This design was run with modified .lib files in place of the original ASAP7 PDK's. Gate delays, capacitances and power were changed (see the excerpt below), so these are not the results of the original ASAP7. The PDK's .lef, .gds and wire RC files are unchanged.

### src/rtl/dff_reg_arbiter_if.sv
// Request/grant bus between datapath requesters and the shared negative-edge register arbiter.
interface dff_reg_arbiter_if #(
  parameter int unsigned NREQ = 4,
  parameter int unsigned W    = 8
);
  logic [NREQ-1:0]   req;
  logic [NREQ-1:0]   lock;
  logic [NREQ*W-1:0] wdata;
  logic [NREQ-1:0]   gnt;
  logic [NREQ-1:0]   ack;
  logic [W-1:0]      q;
  logic              busy;

  modport master (output req, lock, wdata, input gnt, ack, q, busy);
  modport slave  (input req, lock, wdata, output gnt, ack, q, busy);
endinterface

### src/rtl/dff_reg_arbiter.sv
// Round-robin arbiter granting NREQ requesters write access to one shared W-bit
// falling-edge register, with bounded lock bursts.
module dff_reg_arbiter #(
  parameter int unsigned NREQ    = 4,
  parameter int unsigned W       = 8,
  parameter int unsigned MAXHOLD = 8
) (
  input  logic               c,
  input  logic               r,
  dff_reg_arbiter_if.slave   bus
);

  localparam int unsigned PW = (NREQ > 1) ? $clog2(NREQ) : 1;
  localparam int unsigned HW = 8;

  typedef enum logic [1:0] {IDLE, WRITE, HOLD} state_t;

  state_t          state, state_n;
  logic [PW-1:0]   ptr, ptr_n, owner, owner_n, win;
  logic            found;
  logic [HW-1:0]   hcnt, hcnt_n, hcnt_inc;
  logic [NREQ-1:0] gnt, gnt_n, ack, ack_n;
  logic [W-1:0]    q, q_n, owner_word;
  logic            busy;
  logic            owner_req, owner_lock;

  // First asserted request scanning upward from ptr with wrap.
  always_comb begin : pick
    int unsigned idx;
    win   = '0;
    found = 1'b0;
    idx   = 0;
    for (int unsigned k = 0; k < NREQ; k++) begin
      idx = (32'(ptr) + k) % NREQ;
      if (!found && bus.req[PW'(idx)]) begin
        win   = PW'(idx);
        found = 1'b1;
      end
    end
  end

  assign owner_word = bus.wdata[32'(owner)*W +: W];
  assign owner_req  = bus.req[owner];
  assign owner_lock = bus.lock[owner];
  assign hcnt_inc   = hcnt + HW'(1);

  always_comb begin
    state_n = state;
    ptr_n   = ptr;
    owner_n = owner;
    hcnt_n  = hcnt;
    gnt_n   = gnt;
    ack_n   = '0;
    q_n     = q;
    case (state)
      IDLE: begin
        gnt_n = '0;
        if (found) begin
          gnt_n   = NREQ'(1) << win;
          owner_n = win;
          state_n = WRITE;
        end
      end
      WRITE: begin
        ptr_n = (owner == PW'(NREQ-1)) ? '0 : owner + PW'(1);
        if (owner_req) begin
          q_n    = owner_word;
          ack_n  = NREQ'(1) << owner;
          hcnt_n = HW'(1);
          if (owner_lock && (MAXHOLD > 1)) begin
            state_n = HOLD;
          end else begin
            gnt_n   = '0;
            state_n = IDLE;
          end
        end else begin
          gnt_n   = '0;
          state_n = IDLE;
        end
      end
      HOLD: begin
        if (owner_req && owner_lock) begin
          q_n    = owner_word;
          ack_n  = NREQ'(1) << owner;
          hcnt_n = hcnt_inc;
          // Burst length cap keeps other requesters from starving.
          if (hcnt_inc == HW'(MAXHOLD)) begin
            gnt_n   = '0;
            state_n = IDLE;
          end
        end else begin
          gnt_n   = '0;
          state_n = IDLE;
        end
      end
      default: begin
        gnt_n   = '0;
        state_n = IDLE;
      end
    endcase
  end

  always_ff @(negedge c or negedge r) begin
    if (!r) begin
      state <= IDLE;
      ptr   <= '0;
      owner <= '0;
      hcnt  <= '0;
      gnt   <= '0;
      ack   <= '0;
      q     <= '0;
      busy  <= 1'b0;
    end else begin
      state <= state_n;
      ptr   <= ptr_n;
      owner <= owner_n;
      hcnt  <= hcnt_n;
      gnt   <= gnt_n;
      ack   <= ack_n;
      q     <= q_n;
      busy  <= (state_n != IDLE);
    end
  end

  assign bus.gnt  = gnt;
  assign bus.ack  = ack;
  assign bus.q    = q;
  assign bus.busy = busy;

endmodule

### src/flat_wrapper.sv
// flat-port wrapper written by rule: the top's interface ports become plain ports
module dff_reg_arbiter_flat 
#(
  parameter int unsigned NREQ    = 4,
  parameter int unsigned W       = 8,
  parameter int unsigned MAXHOLD = 8
)
  (c, r, bus_req, bus_lock, bus_wdata, bus_gnt, bus_ack, bus_q, bus_busy);
  dff_reg_arbiter_if #(.NREQ(NREQ), .W(W)) bus_i ();
  input  logic c;
  input  logic r;
  input wire logic [$bits(bus_i.req)-1:0] bus_req;
  input wire logic [$bits(bus_i.lock)-1:0] bus_lock;
  input wire logic [$bits(bus_i.wdata)-1:0] bus_wdata;
  output wire logic [$bits(bus_i.gnt)-1:0] bus_gnt;
  output wire logic [$bits(bus_i.ack)-1:0] bus_ack;
  output wire logic [$bits(bus_i.q)-1:0] bus_q;
  output wire logic [$bits(bus_i.busy)-1:0] bus_busy;
  assign bus_i.req = bus_req;
  assign bus_i.lock = bus_lock;
  assign bus_i.wdata = bus_wdata;
  assign bus_gnt = bus_i.gnt;
  assign bus_ack = bus_i.ack;
  assign bus_q = bus_i.q;
  assign bus_busy = bus_i.busy;
  dff_reg_arbiter #(.NREQ(NREQ), .W(W), .MAXHOLD(MAXHOLD)) u_core (.c(c), .r(r), .bus(bus_i));
endmodule
### config.mk
export PLATFORM = asap7
export DESIGN_NAME = dff_reg_arbiter_flat
export DESIGN_NICKNAME = d
export VERILOG_FILES = /design/src/rtl/dff_reg_arbiter_if.sv /design/src/rtl/dff_reg_arbiter.sv /design/src/flat_wrapper.sv
export SDC_FILE = /design/constraint.sdc
export NUM_CORES = 1
export LEC_CHECK = 0
export ABC_CLOCK_PERIOD_IN_PS = 667
export BUFFER_PORTS_ARGS = -buffer_cell BUFx4_ASAP7_75t_R
export CORE_MARGIN = 1.2
export CORE_UTILIZATION = 50
export CORNER = TC
export DETAILED_ROUTE_END_ITERATION = 8
export PLACE_DENSITY = 0.76
export REMOVE_ABC_BUFFERS = 1
export SLEW_MARGIN = 20
export SYNTH_ARGS = -nofsm -noshare
export SYNTH_HDL_FRONTEND = slang
export SYNTH_SLANG_ARGS = --single-unit
export TC_NLDM_LIB_FILES = /design/modified/asap7sc7p5t_AO_RVT_TT_nldm_211120.lib /design/modified/asap7sc7p5t_INVBUF_RVT_TT_nldm_220122.lib /design/modified/asap7sc7p5t_OA_RVT_TT_nldm_211120.lib /design/modified/asap7sc7p5t_SIMPLE_RVT_TT_nldm_211120.lib /design/modified/asap7sc7p5t_SEQ_RVT_TT_nldm_220123.lib
### constraint.sdc
# times in ps, capacitances in fF
create_clock -name c -period 667 [get_ports c]
set_input_delay 100.05 -clock c [delete_from_list [all_inputs] [get_ports c]]
set_output_delay 100.05 -clock c [all_outputs]
set_load 10 [all_outputs]
### asap7_excerpts/config.mk
# Excerpt of asap7/config.mk
# The design's config.mk overrides what is set with ?=.
export DONT_USE_CELLS          = *x1p*_ASAP7* *xp*_ASAP7*
export DONT_USE_CELLS          += SDF* ICG*
export IO_PLACER_H             ?= M4
export IO_PLACER_V             ?= M5
export MIN_ROUTING_LAYER       ?= M2
export MIN_CLK_ROUTING_LAYER   ?= M4
export MAX_ROUTING_LAYER       ?= M7
### asap7_excerpts/tech.lef
# Excerpt of asap7/lef/asap7_tech_1x_201209.lef
LAYER M1
  TYPE ROUTING ;
  DIRECTION VERTICAL ;
  PITCH 0.036 ;
  WIDTH 0.018 ;
END M1
LAYER M2
  TYPE ROUTING ;
  DIRECTION HORIZONTAL ;
  WIDTH 0.018 ;
  PITCH 0.045 0.036 ;
END M2
LAYER M3
  TYPE ROUTING ;
  DIRECTION VERTICAL ;
  PITCH 0.036 ;
  WIDTH 0.018 ;
END M3
LAYER M4
  TYPE ROUTING ;
  DIRECTION HORIZONTAL ;
  PITCH 0.048 ;
  WIDTH 0.024 ;
END M4
LAYER M5
  TYPE ROUTING ;
  DIRECTION VERTICAL ;
  PITCH 0.048 ;
  WIDTH 0.024 ;
END M5
LAYER M6
  TYPE ROUTING ;
  DIRECTION HORIZONTAL ;
  PITCH 0.064 ;
  WIDTH 0.032 ;
END M6
LAYER M7
  TYPE ROUTING ;
  DIRECTION VERTICAL ;
  PITCH 0.064 ;
  WIDTH 0.032 ;
  TYPE ROUTING ;
  DIRECTION VERTICAL ;
END M7
# Excerpt of asap7/lef/asap7sc7p5t_28_R_1x_220121a.lef
SITE asap7sc7p5t
  CLASS CORE ;
  SIZE 0.054 BY 0.270 ;
END asap7sc7p5t
### asap7_excerpts/setRC.tcl
# Excerpt of asap7/setRC.tcl
# Resistance in kohm and capacitance in fF, per um of wire. Final timing uses extracted values instead.
set_layer_rc -layer M2 -resistance 4.62311E-02 -capacitance 1.84542E-01
set_layer_rc -layer M3 -resistance 3.63251E-02 -capacitance 1.53955E-01
set_layer_rc -layer M4 -resistance 2.03083E-02 -capacitance 1.89434E-01
set_layer_rc -layer M5 -resistance 1.93005E-02 -capacitance 1.71593E-01
set_layer_rc -layer M6 -resistance 1.18619E-02 -capacitance 1.76146E-01
set_layer_rc -layer M7 -resistance 1.25311E-02 -capacitance 1.47030E-01
set_wire_rc -signal -resistance 3.23151E-02 -capacitance 1.73323E-01
set_wire_rc -clock -resistance 5.13971E-02 -capacitance 1.44549E-01
### asap7_excerpts/modified/cells.lib
/* Modified .lib (not the original ASAP7 values) */
/* Excerpt of the modified library that the flow read. Cells: for some kinds of gate, the type with
   the most total area after synthesis of run 1. The tables are samples, cut to their first index
   points. Units and nominal conditions, the same in each file, are given once. Other cells,
   attributes and tables are omitted. */
/* /design/modified/asap7sc7p5t_AO_RVT_TT_nldm_211120.lib (modified) */
library (asap7sc7p5t_AO_RVT_TT_nldm_211120) {
  delay_model : table_lookup;
  capacitive_load_unit (1,ff);
  leakage_power_unit : "1pW";
  time_unit : "1ps";
  voltage_unit : "1V";
  input_threshold_pct_fall : 50;
  input_threshold_pct_rise : 50;
  nom_voltage : 0.7;
  output_threshold_pct_fall : 50;
  output_threshold_pct_rise : 50;
  slew_lower_threshold_pct_fall : 10;
  slew_lower_threshold_pct_rise : 10;
  slew_upper_threshold_pct_fall : 90;
  slew_upper_threshold_pct_rise : 90;
  lu_table_template (delay_template_7x7_x1) {
    variable_1 : input_net_transition;
    variable_2 : total_output_net_capacitance;
  }
  cell (AO211x2_ASAP7_75t_R) {
    area : 0.23328;
    leakage_power () {
      value : 170.866;
    }
    pin (Y) {
      direction : output;
      function : "(A1 * A2) + (B) + (C)";
      timing () {
        related_pin : "A1";
        timing_sense : positive_unate;
        timing_type : combinational;
        cell_rise (delay_template_7x7_x1) {
          index_1 ("5, 10");
          index_2 ("1.44, 2.88, 5.76");
          values ( \
            "17.3666, 19.8653, 24.1233", \
            "18.2479, 20.7612, 25.0204" \
          );
        }
      }
    }
    pin (A1) {
      direction : input;
      capacitance : 0.940838;
      rise_capacitance : 0.925314;
      fall_capacitance : 0.940838;
    }
    pin (A2) {
      direction : input;
      capacitance : 0.886486;
      rise_capacitance : 0.878585;
      fall_capacitance : 0.886486;
    }
    pin (B) {
      direction : input;
      capacitance : 0.852939;
      rise_capacitance : 0.838693;
      fall_capacitance : 0.852939;
    }
    pin (C) {
      direction : input;
      capacitance : 0.894264;
      rise_capacitance : 0.894264;
      fall_capacitance : 0.892368;
    }
  }
}
/* /design/modified/asap7sc7p5t_INVBUF_RVT_TT_nldm_220122.lib (modified) */
library (asap7sc7p5t_INVBUF_RVT_TT_nldm_211120) {
  lu_table_template (delay_template_7x7_x1) {
    variable_1 : input_net_transition;
    variable_2 : total_output_net_capacitance;
  }
  power_lut_template (power_template_7x7_x1) {
    variable_1 : input_transition_time;
    variable_2 : total_output_net_capacitance;
  }
  cell (BUFx2_ASAP7_75t_R) {
    area : 0.0729;
    leakage_power () {
      value : 145.976;
    }
    pin (Y) {
      direction : output;
      function : "A";
      timing () {
        related_pin : "A";
        timing_sense : positive_unate;
        timing_type : combinational;
        cell_rise (delay_template_7x7_x1) {
          index_1 ("5, 10, 20");
          index_2 ("1.44, 2.88, 5.76");
          values ( \
            "12.5115, 14.9611, 19.3753", \
            "13.8249, 16.223, 20.7181", \
            "16.2116, 18.6259, 23.0206" \
          );
        }
      }
    }
    pin (A) {
      direction : input;
      capacitance : 0.82279;
      rise_capacitance : 0.82279;
      fall_capacitance : 0.822714;
    }
  }
  cell (INVx1_ASAP7_75t_R) {
    area : 0.04374;
    leakage_power () {
      value : 42.4618;
    }
    pin (Y) {
      direction : output;
      function : "!A";
      timing () {
        related_pin : "A";
        timing_sense : negative_unate;
        timing_type : combinational;
        cell_rise (delay_template_7x7_x1) {
          index_1 ("5, 10");
          index_2 ("0.72, 1.44, 2.88");
          values ( \
            "4.62779, 6.59364, 10.4356", \
            "5.82857, 7.78265, 11.5996" \
          );
        }
      }
      internal_power () {
        related_pin : "A";
        rise_power (power_template_7x7_x1) {
          index_1 ("5, 10, 20");
          index_2 ("0.72, 1.44, 2.88");
          values ( \
            "0.141028, 0.144718, 0.147211", \
            "0.134835, 0.138316, 0.139382", \
            "0.132663, 0.134864, 0.139238" \
          );
        }
      }
    }
    pin (A) {
      direction : input;
      capacitance : 0.681921;
      rise_capacitance : 0.681921;
      fall_capacitance : 0.681612;
    }
  }
}
/* /design/modified/asap7sc7p5t_OA_RVT_TT_nldm_211120.lib (modified) */
library (asap7sc7p5t_OA_RVT_TT_nldm_211120) {
  lu_table_template (delay_template_7x7_x1) {
    variable_1 : input_net_transition;
    variable_2 : total_output_net_capacitance;
  }
  cell (OA211x2_ASAP7_75t_R) {
    area : 0.11664;
    leakage_power () {
      value : 139.432;
    }
    pin (Y) {
      direction : output;
      function : "(A1 * B * C) + (A2 * B * C)";
      timing () {
        related_pin : "A1";
        timing_sense : positive_unate;
        timing_type : combinational;
        cell_rise (delay_template_7x7_x1) {
          index_1 ("5, 10, 20");
          index_2 ("1.44, 2.88");
          values ( \
            "28.1331, 32.6104", \
            "29.64, 34.1228", \
            "32.9498, 37.4165" \
          );
        }
      }
    }
    pin (A1) {
      direction : input;
      capacitance : 0.717495;
      rise_capacitance : 0.710191;
      fall_capacitance : 0.717495;
    }
    pin (A2) {
      direction : input;
      capacitance : 0.759855;
      rise_capacitance : 0.759477;
      fall_capacitance : 0.759855;
    }
    pin (B) {
      direction : input;
      capacitance : 0.578904;
      rise_capacitance : 0.578904;
      fall_capacitance : 0.569697;
    }
    pin (C) {
      direction : input;
      capacitance : 0.594547;
      rise_capacitance : 0.594547;
      fall_capacitance : 0.581908;
    }
  }
}
/* /design/modified/asap7sc7p5t_SIMPLE_RVT_TT_nldm_211120.lib (modified) */
library (asap7sc7p5t_SIMPLE_RVT_TT_nldm_211120) {
  lu_table_template (delay_template_7x7_x1) {
    variable_1 : input_net_transition;
    variable_2 : total_output_net_capacitance;
  }
  power_lut_template (power_template_7x7_x1) {
    variable_1 : input_transition_time;
    variable_2 : total_output_net_capacitance;
  }
  cell (AND3x1_ASAP7_75t_R) {
    area : 0.08748;
    leakage_power () {
      value : 108.821;
    }
    pin (Y) {
      direction : output;
      function : "(A * B * C)";
      timing () {
        related_pin : "A";
        timing_sense : positive_unate;
        timing_type : combinational;
        cell_rise (delay_template_7x7_x1) {
          index_1 ("5, 10, 20");
          index_2 ("0.72, 1.44");
          values ( \
            "21.2461, 24.915", \
            "22.503, 26.2178", \
            "25.2831, 28.8912" \
          );
        }
      }
    }
    pin (A) {
      direction : input;
      capacitance : 0.831555;
      rise_capacitance : 0.830634;
      fall_capacitance : 0.831555;
    }
    pin (B) {
      direction : input;
      capacitance : 0.779751;
      rise_capacitance : 0.779751;
      fall_capacitance : 0.762952;
    }
    pin (C) {
      direction : input;
      capacitance : 0.778729;
      rise_capacitance : 0.778729;
      fall_capacitance : 0.760381;
    }
  }
  cell (NAND2x1_ASAP7_75t_R) {
    area : 0.08748;
    leakage_power () {
      value : 56.566;
    }
    pin (Y) {
      direction : output;
      function : "(!A) + (!B)";
      timing () {
        related_pin : "A";
        timing_sense : negative_unate;
        timing_type : combinational;
        cell_rise (delay_template_7x7_x1) {
          index_1 ("5, 10");
          index_2 ("0.72, 1.44");
          values ( \
            "5.91495, 7.60454", \
            "6.89272, 8.63778" \
          );
        }
      }
      internal_power () {
        related_pin : "B";
        rise_power (power_template_7x7_x1) {
          index_1 ("5, 10");
          index_2 ("0.72, 1.44");
          values ( \
            "0.193895, 0.201608", \
            "0.186267, 0.19231" \
          );
        }
      }
    }
    pin (A) {
      direction : input;
      capacitance : 1.0595;
      rise_capacitance : 1.0595;
      fall_capacitance : 1.02075;
    }
    pin (B) {
      direction : input;
      capacitance : 1.05965;
      rise_capacitance : 1.05806;
      fall_capacitance : 1.05965;
    }
  }
  cell (NOR3x1_ASAP7_75t_R) {
    area : 0.16038;
    leakage_power () {
      value : 52.4642;
    }
    pin (Y) {
      direction : output;
      function : "(!A * !B * !C)";
      timing () {
        related_pin : "A";
        timing_sense : negative_unate;
        timing_type : combinational;
        cell_rise (delay_template_7x7_x1) {
          index_1 ("5, 10, 20");
          index_2 ("0.72, 1.44, 2.88");
          values ( \
            "5.40638, 7.16915, 10.5933", \
            "6.20096, 8.01261, 11.4113", \
            "7.61507, 9.69848, 13.1117" \
          );
        }
      }
    }
    pin (A) {
      direction : input;
      capacitance : 1.94744;
      rise_capacitance : 1.94744;
      fall_capacitance : 1.94288;
    }
    pin (B) {
      direction : input;
      capacitance : 1.89175;
      rise_capacitance : 1.81592;
      fall_capacitance : 1.89175;
    }
    pin (C) {
      direction : input;
      capacitance : 1.8281;
      rise_capacitance : 1.74425;
      fall_capacitance : 1.8281;
    }
  }
  cell (OR4x1_ASAP7_75t_R) {
    area : 0.10206;
    leakage_power () {
      value : 88.8269;
    }
    pin (Y) {
      direction : output;
      function : "(A) + (B) + (C) + (D)";
      timing () {
        related_pin : "A";
        timing_sense : positive_unate;
        timing_type : combinational;
        cell_rise (delay_template_7x7_x1) {
          index_1 ("5, 10, 20");
          index_2 ("0.72, 1.44, 2.88");
          values ( \
            "11.2021, 13.7466, 18.5797", \
            "12.6089, 15.1414, 19.9789", \
            "15.0282, 17.5622, 22.4061" \
          );
        }
      }
    }
    pin (A) {
      direction : input;
      capacitance : 0.822721;
      rise_capacitance : 0.822721;
      fall_capacitance : 0.817647;
    }
    pin (B) {
      direction : input;
      capacitance : 0.76156;
      rise_capacitance : 0.746682;
      fall_capacitance : 0.76156;
    }
    pin (C) {
      direction : input;
      capacitance : 0.755932;
      rise_capacitance : 0.7411;
      fall_capacitance : 0.755932;
    }
    pin (D) {
      direction : input;
      capacitance : 0.78278;
      rise_capacitance : 0.765613;
      fall_capacitance : 0.78278;
    }
  }
  cell (TIEHIx1_ASAP7_75t_R) {
    area : 0.04374;
    leakage_power () {
      value : 0.543636;
    }
    pin (H) {
      direction : output;
      function : "1";
    }
  }
  cell (XOR2x2_ASAP7_75t_R) {
    area : 0.16038;
    leakage_power () {
      value : 136.398;
    }
    pin (Y) {
      direction : output;
      function : "(A * !B) + (!A * B)";
      timing () {
        related_pin : "A";
        timing_sense : positive_unate;
        timing_type : combinational;
        when : "!B";
        cell_rise (delay_template_7x7_x1) {
          index_1 ("5, 10, 20");
          index_2 ("1.44, 2.88");
          values ( \
            "13.6624, 15.9795", \
            "14.3779, 16.6934", \
            "15.7045, 18.0092" \
          );
        }
      }
    }
    pin (A) {
      direction : input;
      capacitance : 1.19709;
      rise_capacitance : 1.09089;
      fall_capacitance : 1.19709;
    }
    pin (B) {
      direction : input;
      capacitance : 1.26364;
      rise_capacitance : 1.26364;
      fall_capacitance : 1.25364;
    }
  }
}
/* /design/modified/asap7sc7p5t_SEQ_RVT_TT_nldm_220123.lib (modified) */
library (asap7sc7p5t_SEQ_RVT_TT_nldm_220123) {
  lu_table_template (delay_template_7x7) {
    variable_1 : input_net_transition;
    variable_2 : total_output_net_capacitance;
  }
  power_lut_template (passive_power_template_7x1) {
    variable_1 : input_transition_time;
  }
  cell (DFFASRHQNx1_ASAP7_75t_R) {
    area : 0.37908;
    leakage_power () {
      value : 187.561;
    }
    pin (QN) {
      direction : output;
      function : "IQN";
      timing () {
        related_pin : "CLK";
        timing_sense : non_unate;
        timing_type : rising_edge;
        cell_rise (delay_template_7x7) {
          index_1 ("5, 10");
          index_2 ("0.72, 1.44");
          values ( \
            "50.2603, 55.3431", \
            "51.9505, 57.0317" \
          );
        }
      }
    }
    pin (CLK) {
      direction : input;
      capacitance : 0.532334;
      rise_capacitance : 0.532334;
      fall_capacitance : 0.53026;
      internal_power () {
        when : "(!D * !RESETN * !SETN * !QN)";
        rise_power (passive_power_template_7x1) {
          index_1 ("5, 10");
          values ( \
            "0.205601, 0.203363" \
          );
        }
      }
    }
    pin (D) {
      direction : input;
      capacitance : 0.645931;
      rise_capacitance : 0.645931;
      fall_capacitance : 0.642568;
    }
    pin (RESETN) {
      direction : input;
      capacitance : 0.850758;
      rise_capacitance : 0.850758;
      fall_capacitance : 0.847923;
    }
    pin (SETN) {
      direction : input;
      capacitance : 1.24137;
      rise_capacitance : 1.23883;
      fall_capacitance : 1.24137;
    }
    ff (IQN,IQNN) {
      clear : "!SETN";
      clocked_on : "CLK";
      next_state : "!D";
      preset : "!RESETN";
    }
  }
}
The following results are with the modified .lib, not the original.
* Use of the excerpt's cells after synthesis of run 1 *
cells by type
  cell              number  area of all instances (µm²)
  DFFASRHQNx1       31      11.751
  INVx1             51      2.231
  NAND2x1           23      2.012
  OA211x2           17      1.983
  OR4x1             11      1.123
  AO211x2           4       0.933
  AND3x1            9       0.787
  BUFx2             9       0.656
  NOR3x1            2       0.321
  XOR2x2            1       0.160
  TIEHIx1           1       0.044
  other types (23)  71      8.121
  total             230     30.122

The following results are with the modified .lib, not the original.
==> results of run 1 <==
[cell families (layout without fill, tap and decap cells)]
logic type | count (synthesis) | after routing
flops | 31 | 31
compound gates | 64 | 64
xor+xnor | 1 | 1
simple gates | 71 | 71
buf+inv | 62 | 151
other cells | 1 | 31
[layer usage]
layer / global-route usage / vias to the layer above / part of all wire
M7: 0 / - / 0
M6: 0 / 0 / 0
M5: 0.0508 / 0 / 0.073
M4: 0.0377 / 49 / 0.10
M3: 0.149 / 150 / 0.48
M2: 0.148 / 1286 / 0.34
M1: - / 995 / -
[flip-flops by register name, summed over array words and instances, names as in the netlist]
register         cells
u_core.bus.ack       4
u_core.bus.busy      1
u_core.bus.gnt       4
u_core.bus.q         8
u_core.hcnt          8
u_core.owner         2
u_core.ptr           2
u_core.state         2
[through the flow]
stage          total power, W  cells  hold slack, ps   util
2_1_floorplan        0.000306    250            58.4      -
3_3_place_gp         0.000355    368            60.1  0.667
3_5_place_dp         0.000357    368            60.2  0.667
4_1_cts              0.000401    405            59.9  0.700
5_1_grt              0.000418    405            60.5  0.700
6_report             0.000400    405            59.3  0.700
[power by group through the flow]
| stage | logic [W] | clock network, W | registers, W |
|---|---|---|---|
| after detailed placement | 0.000251 | 0.0000125 | 0.0000937 |
| after global routing | 0.000261 | 0.0000623 | 0.0000948 |
| final | 0.000250 | 0.0000567 | 0.0000929 |
| after floorplan | 0.000197 | 0.0000125 | 0.0000961 |
| after global placement | 0.000249 | 0.0000125 | 0.0000933 |
| after CTS | 0.000251 | 0.0000571 | 0.0000931 |
[area by class of cell]
cell class | count | area [um2]
clock inverter | 32 | 1.43
multi-input combinational | 136 | 15.3
tie | 31 | 1.36
timing repair buffer | 62 | 6.33
clock buffer | 6 | 0.539
sequential | 31 | 11.8
tap | 56 | 1.63
fill | 342 | 17.4
inverter | 51 | 2.25
[cells in the mapped netlist (all sizes together)]
library cell,n
OA222,1
DFFASRHQN,31
OA21,6
AO22,1
AOI22,2
OA31,1
BUF,10
OR4,12
AO31,1
OR2,3
AO221,3
XOR2,1
TIEHI,1
NOR2,3
INV,52
AOI211,5
AND3,9
AO32,1
NAND2,23
OAI21,10
AND5,2
AND4,1
AO211,4
OR3,7
AND2,8
AO21,8
OR5,1
OAI22,4
NOR3,2
OA211,17
[worst max-delay path by stage]
stage | startpoint | to
after floorplan | bus_lock[0] | u_core.hcnt[0]
after global placement | bus_lock[1] | u_core.bus.q[5]
after detailed placement | bus_lock[1] | u_core.bus.q[5]
after CTS | u_core.bus.q[2] | bus_q[2]
after global routing | u_core.bus.q[7] | bus_q[7]
final | u_core.bus.q[2] | bus_q[2]
==> run_results.csv, run 1 <==
group,metric,value,unit
outcome,status,"finished clean",
critical_path,r2r_start,"u_core.owner[1]",
timing,rsz0062_at_grt,"false",
min_path,hold_depth,1,
die,rows,28,
timing,hold_violations,0,
routing,wl_m4,64,um
global_route,grt_pass1_vias,2452,
synth,synth-xor-area-share,0.00532,
clocking,hold_buffers,0,
clocking,path_clk_slew,8,ps
synth,synth_comb_area_leader,"compound AO/OA/AOI/OAI gates",
pwr,peakVddDrop,0.00220,V
synth,yosysWarnings,1,
critical_path,end_kind,"primary output",
layout,design_area,40.6,um2
placement,dp_slack,47.5,ps
clocking,cts_max_level,2,
die,die_area,103,um2
die,fp.coreArea,58.0,um2
critical_path,cp.required,567,ps
timing,worst_slack,82.0,ps
layout,syn2layout_area_growth,34.7,%
clocking,clock_sinks,31,
pwr,power_frac_seq,0.233,
routing,drtPass1Iterations,4,
die,io_pins,59,
pwr,internal_power,0.000166,W
global_route,gr-usage-all-layers,0.0778,
critical_path,path_delay_family,"flip-flops",
critical_path,ff2ff_setup_slack,297,ps
routing,drtIter0Drc,35,
synth,synth_area,30.1,um2
layout,final_cell_mix,"INVx1 (81), BUFx4 (58), DFFASRHQNx1 (31), TIEHIx1 (31), NAND2x1 (23)",
clocking,insertion_delay,49,ps
synth,synth_compound_area_frac,0.281,
routing,drtAntennaViolNets,0,
timing,tns,0,ps
clocking,cts_tree,"built",
critical_path,cp_slowest_stage_delay,65,ps
global_route,gr-total-overflow,0,
routing,wire_per_inst,1.52,um
clocking,cts_buffers,5,
pwr,pwr-share-comb,0.626,
die,dieHeight,10.2,um
die,start_util,0.520,
routing,num_vias,2480,
routing,wl_m2,210,um
critical_path,worst-path-stages,2,
critical_path,crit_path_cell_trace,"INVx1 -> BUFx4",
critical_path,crit_buf_inv,2,
critical_path,r2r_cells,7,
critical_path,crit_path_start_kind,"flop",
critical_path,critPathKind,"reg -> out",
timing,slew_headroom,0.426,
critical_path,crit_slowest_cell,"DFFASRHQNx1",
layout,drive_above_1_share,0.330,
flow_run,cap_violations,0,
placement,port_buffers,58,
synth,synth-seq-area-share,0.390,
timing,worst_pin_slew,184,ps
synth,yosys.area_share.simple,0.222,
clocking,cts_setup_buffers,0,
synth,ys_ff_latch,31,
critical_path,cp_max_fo,2,
timing,finalSetupViolations,0,
clocking,clockBufferDepth,2,
synth,syn_avg_cell_area,0.131,um2
routing,route.detailed.drc,0,
synth,synth_cells,230,
pwr,sw_frac_of_total,0.585,
placement,gp_congestion,0.574,
die,die_w,10.2,um
synth,synth_area_leader_cell,"DFFASRHQNx1",
layout,nets,391,
synth,synth.top_cell.area_share,0.390,
pwr,powerDensity,9850,mW/mm2
clocking,post_cts_resize_count,0,
timing,slew_violations,0,
critical_path,reg2reg_to,"u_core.bus.ack[0]",
pwr,p_leak,25.2,nW
pwr,p_sw,0.000234,W
routing,wirelength,616,um
routing,viasPerCell,6.12,
min_path,min_path_type,"reg -> reg",
layout,mostFrequentLayoutCell,"INVx1",
critical_path,worstPathArrival,485,ps
placement,placed_area,38.7,um2
min_path,whs_endpoint,"u_core.bus.q[5]",
synth,yosys.cell_types.count,34,
layout,diodes,0,
global_route,grt_max_degree,32,
placement,dp_hpwl,477,um
clocking,cts_root_buf,"BUFx2",
synth,synthAdderAreaFrac,0,
min_path,hp-start,"u_core.bus.q[5]",
routing,m3_length,296,um
synth,synth_area_leaders,"DFFASRHQNx1 (39%), INVx1 (7.4%), NAND2x1 (6.7%)",
global_route,grt_pass1_wl,1030,um
timing,fin_skew,4.98,ps
pwr,p_clk_frac,0.142,
Power figures use the tool's default switching activity.
==> inputs of run 2 (changes only) <==
- PLACE_DENSITY: 0.76 -> unset
- PLACE_DENSITY_LB_ADDON: unset -> 0.2
The following results are with the modified .lib, not the original.
==> run 2 against run 1 <==
Sequential cell count did not move. Worst hold slack improved by 0.71 ps. Sequential power fell by 6.9%. Clock skew rose by 1.8 ps. Worst setup slack got worse by 1.3 ps. Sequential share of layout area barely moved. Final cell count did not move. Die area did not move. Count of clock-buffer cells in the layout did not move. Critical path type unchanged. Highest routed layer unchanged.
==> run_results.csv, run 2 (synthesis gave the netlist of run 1 again) <==
group,metric,value,unit
pwr,p_clk_frac,0.149,
critical_path,path_delay_family,"flip-flops",
timing,fin_skew,6.74,ps
global_route,grt_util_m4,0.0385,
routing,viasPerCell,6.24,
layout,largest_registers,"u_core.bus.q: 8 flops, u_core.hcnt: 8 flops",
pwr,internal_power,0.000164,W
layout,nFillCells,339,
flow_run,cap_violations,0,
pwr,powerDensity,9900,mW/mm2
routing,wirelength,646,um
timing,tns,0,ps
clocking,insertion_delay,51,ps
routing,drtIter0Drc,43,
critical_path,cp_max_fo,2,
placement,gp_congestion,0.543,
timing,worst_slack,80.7,ps
critical_path,crit_path_start_kind,"flop",
timing,finalSetupViolations,0,
critical_path,worstPathArrival,486,ps
timing,worst_pin_slew,177,ps
layout,syn2layout_area_growth,34.5,%
routing,drtAntennaViolNets,0,
clocking,cts_setup_buffers,0,
global_route,grtUsagem3,0.154,
die,start_util,0.520,
timing,slew_headroom,0.448,
clocking,post_cts_resize_count,0,
layout,drive_above_1_share,0.330,
routing,num_vias,2529,
die,fp.coreArea,58.0,um2
outcome,status,"finished clean",
placement,dp_hpwl,477,um
die,die_w,10.2,um
pwr,pwr-share-comb,0.635,
global_route,grt_max_degree,42,
pwr,peakVddDrop,0.00243,V
clocking,cts_tree,"built",
timing,rsz0062_at_grt,"false",
die,dieHeight,10.2,um
layout,mostFrequentLayoutCell,"INVx1",
placement,dp_slack,34.1,ps
layout,nets,390,
critical_path,cp.required,567,ps
critical_path,cp_slowest_stage_delay,65,ps
pwr,sw_frac_of_total,0.590,
clocking,hold_buffers,0,
min_path,min_path_type,"reg -> reg",
clocking,clockBufferDepth,2,
global_route,globalRoute.busiestLayer,"M2",
layout,diodes,0,
critical_path,crit_slowest_cell,"DFFASRHQNx1",
clocking,path_clk_slew,9,ps
global_route,gr-total-overflow,0,
clocking,cts_max_level,2,
global_route,grt_pass1_wl,1050,um
global_route,gr-usage-all-layers,0.0796,
pwr,p_leak,25.0,nW
clocking,clock_sinks,31,
critical_path,critPathKind,"reg -> out",
critical_path,crit_buf_inv,2,
placement,port_buffers,58,
timing,slew_violations,0,
global_route,grt_pass1_vias,2445,
die,rows,28,
critical_path,end_kind,"primary output",
clocking,cts_root_buf,"BUFx2",
die,die_area,103,um2
pwr,p_sw,0.000237,W
die,io_pins,59,
layout,final_cell_mix,"INVx1 (81), BUFx4 (58), DFFASRHQNx1 (31), TIEHIx1 (31), NAND2x1 (23)",
critical_path,crit_path_cell_trace,"INVx1 -> BUFx4",
pwr,power_frac_seq,0.216,
clocking,cts_buffers,5,
routing,wire_per_inst,1.60,um
routing,route.detailed.drc,0,
timing,hold_violations,0,
routing,drtPass1Iterations,3,
global_route,grtUsagem2,0.161,
==> run 2: cell count changes in the layout (fill, tap and decap cells not counted), sizes merged <==
cell,previous run,this run
BUF,68,67
INV,83,84
==> run 2: layer usage <==
layer	vias to the layer above	routed length [um]
M3	166	321
M2	1317	211
M4	52	71
M5	0	40
M7	-	0
M1	994	-
M6	0	0
==> run 2: path summary, 6_finish.rpt <==
check | start | to | slack [ps] | cells after the start
worst max-delay path | u_core.bus.gnt[2] | bus_gnt[2] | 81 | 2
worst min-delay path | u_core.bus.q[3] | u_core.bus.q[3] | 60 | 1
worst max register to register | u_core.owner[0] | u_core.hcnt[0] | 287 | 5
worst min register to register | u_core.bus.q[3] | u_core.bus.q[3] | 60 | 1
max in group asynchronous | r | u_core.bus.q[6] | 253 | 1
min in group asynchronous | r | u_core.bus.gnt[2] | 389 | 1
==> run 2: power groups by stage <==
stage / Combinational, W / Clock [W] / Sequential, W
6_report: 0.000255 / 0.0000599 / 0.0000865
3_3_place_gp: 0.000252 / 0.0000125 / 0.0000867
2_1_floorplan: 0.000197 / 0.0000125 / 0.0000961
3_5_place_dp: 0.000254 / 0.0000125 / 0.0000871
5_1_grt: 0.000265 / 0.0000654 / 0.0000880
4_1_cts: 0.000255 / 0.0000600 / 0.0000867
==> run 2: cell type report <==
class                      count  area [um2]  share of cell area
clock buffer                   6       0.539              0.0133
clock inverter                33        1.52              0.0374
inverter                      51        2.25              0.0554
multi-input combinational    136        15.3               0.377
sequential                    31        11.8               0.290
tap                           56        1.63              0.0403
tie                           31        1.36              0.0335
timing repair buffer          61        6.18               0.153
==> run 2: metrics by stage <==
stage,util,cell area [um2],cells,hold WS (ps),power [W]
floorplan,-,30.7,250,58.4,0.000306
global placement,0.664,38.5,367,60.1,0.000351
detailed placement,0.664,38.5,367,60.3,0.000354
CTS,0.699,40.5,405,60.5,0.000402
global route,0.699,40.5,405,61.9,0.000418
finish,0.699,40.5,405,60.0,0.000401
==> inputs of run 3 (changes only) <==
- MAX_ROUTING_LAYER: unset -> M5
The following results are with the modified .lib, not the original.
==> run 3 against run 2 <==
Core utilization did not move. Sequential power barely moved. Final cell count did not move. Combinational power barely moved. Critical path depth did not move. Register-to-register slack improved by 6 ps. Worst hold slack got worse by 0.54 ps.
==> run_results.csv, run 3 (synthesis gave the netlist of run 1 again) <==
group,metric,value,unit
clocking,cts_root_buf,"BUFx2",
clocking,hold_buffers,0,
die,fp.coreArea,58.0,um2
critical_path,cp_max_fo,2,
placement,port_buffers,58,
timing,finalSetupViolations,0,
layout,nFillCells,349,
global_route,gr-usage-all-layers,0.104,
global_route,grt_max_degree,42,
critical_path,r2r_cells,5,
clocking,path_clk_slew,9,ps
clocking,insertion_delay,50,ps
die,die_w,10.2,um
critical_path,end_kind,"primary output",
layout,syn2layout_area_growth,34.5,%
layout,largest_registers,"u_core.bus.q: 8 flops, u_core.hcnt: 8 flops",
clocking,clockBufferDepth,2,
outcome,status,"finished clean",
clocking,post_cts_resize_count,0,
timing,worst_pin_slew,173,ps
critical_path,cp-endpoint,"bus_gnt[2]",
critical_path,ff2ff_setup_slack,293,ps
layout,drive_above_1_share,0.330,
timing,hold_ws,59.5,ps
layout,mostFrequentLayoutCell,"INVx1",
timing,slew_violations,0,
timing,hold_violations,0,
min_path,min_path_type,"reg -> reg",
pwr,peakVddDrop,0.00205,V
clocking,clock_sinks,31,
global_route,globalRoute.busiestLayer,"M2",
global_route,grtUsagem3,0.151,
die,start_util,0.520,
critical_path,critPathKind,"reg -> out",
global_route,grt_pass1_vias,2442,
timing,rsz0062_at_grt,"false",
clocking,cts_tree,"built",
routing,num_vias,2515,
die,io_pins,59,
routing,wirelength,632,um
routing,drtAntennaViolNets,0,
routing,drtPass1Iterations,4,
routing,route.detailed.drc,0,
clocking,cts_setup_buffers,0,
layout,nets,390,
routing,viasPerCell,6.21,
timing,fin_skew,5.33,ps
die,die_area,103,um2
critical_path,cp.required,567,ps
pwr,p_leak,25.0,nW
placement,gp_congestion,0.576,
layout,multiInputGateArea,15.3,um2
layout,final_cell_mix,"INVx1 (81), BUFx4 (58), DFFASRHQNx1 (31), TIEHIx1 (31), NAND2x1 (23)",
die,dieHeight,10.2,um
flow_run,cap_violations,0,
routing,drtIter0Drc,89,
global_route,grt_pass1_wl,1050,um
critical_path,cp-startpoint,"u_core.bus.gnt[2]",
layout,diodes,0,
critical_path,worstPathArrival,487,ps
die,rows,28,
timing,tns,0,ps
global_route,grt_util_m4,0.0357,
routing,wire_per_inst,1.56,um
critical_path,crit_path_start_kind,"flop",
timing,slew_headroom,0.458,
critical_path,reg2reg_to,"u_core.hcnt[0]",
layout,seqCellArea,11.8,um2
pwr,powerDensity,9880,mW/mm2
placement,dp_hpwl,475,um
global_route,gr-total-overflow,0,
critical_path,r2r_start,"u_core.owner[0]",
clocking,cts_max_level,2,
global_route,grtUsagem2,0.159,
clocking,cts_buffers,5,
==> run 3: cell counts in the layout (fill, tap and decap cells not counted) <==
Identical to the previous run, type by type.
==> run 3: how the worst min path moves through the flow <==
stage / from / end / depth (start not counted)
3_3_place_gp: u_core.bus.q[6] / u_core.bus.q[6] / 1
3_5_place_dp: u_core.bus.q[0] / u_core.bus.q[0] / 1
6_report: u_core.bus.q[0] / u_core.bus.q[0] / 1
5_1_grt: u_core.bus.q[1] / u_core.bus.q[1] / 1
2_1_floorplan: u_core.bus.q[0] / u_core.bus.q[0] / 1
4_1_cts: u_core.bus.q[0] / u_core.bus.q[0] / 1
==> run 3: cell type report <==
| cell class | instances | share of cell area |
|---|---|---|
| multi-input cells | 136 | 0.377 |
| flip-flops and latches | 31 | 0.290 |
| repair buffers | 61 | 0.153 |
| inverters | 51 | 0.0554 |
| well taps | 56 | 0.0403 |
| clock inverters | 33 | 0.0374 |
| tie cells | 31 | 0.0335 |
| clock buffers | 6 | 0.0133 |
==> run 3: power breakdown <==
| group | internal (W) | total, W | switching (W) |
|---|---|---|---|
| sequential | 0.0000598 | 0.0000863 | 0.0000265 |
| clock | 0.0000196 | 0.0000600 | 0.0000404 |
| combinational | 0.0000851 | 0.000254 | 0.000169 |
| total | 0.000164 | 0.000400 | 0.000236 |
==> run 3: critical path, cell delays in order (launching register included) <==
cell and delay, ps:
DFFASRHQNx1 66, INVx1 11, BUFx4 25
==> run 3: per-layer routing <==
metal  routed length (um)  part of all wire  up-vias
M1                      -                 -      994
M2                    214              0.34     1277
M3                    299              0.47      176
M4                     70              0.11       68
M5                     48             0.076        0
M6                      0                 0        0
M7                      0                 0        -
==> run 3: per-stage QoR <==
step	instances	cell area (um2)	total power, W	util	setup WS (ps)
3_3_place_gp	367	38.5	0.000351	0.664	39.7
3_5_place_dp	367	38.5	0.000353	0.664	35.9
5_1_grt	405	40.5	0.000418	0.699	73.7
2_1_floorplan	250	30.7	0.000306	-	41.6
4_1_cts	405	40.5	0.000401	0.699	79.2
6_report	405	40.5	0.000400	0.699	80.4
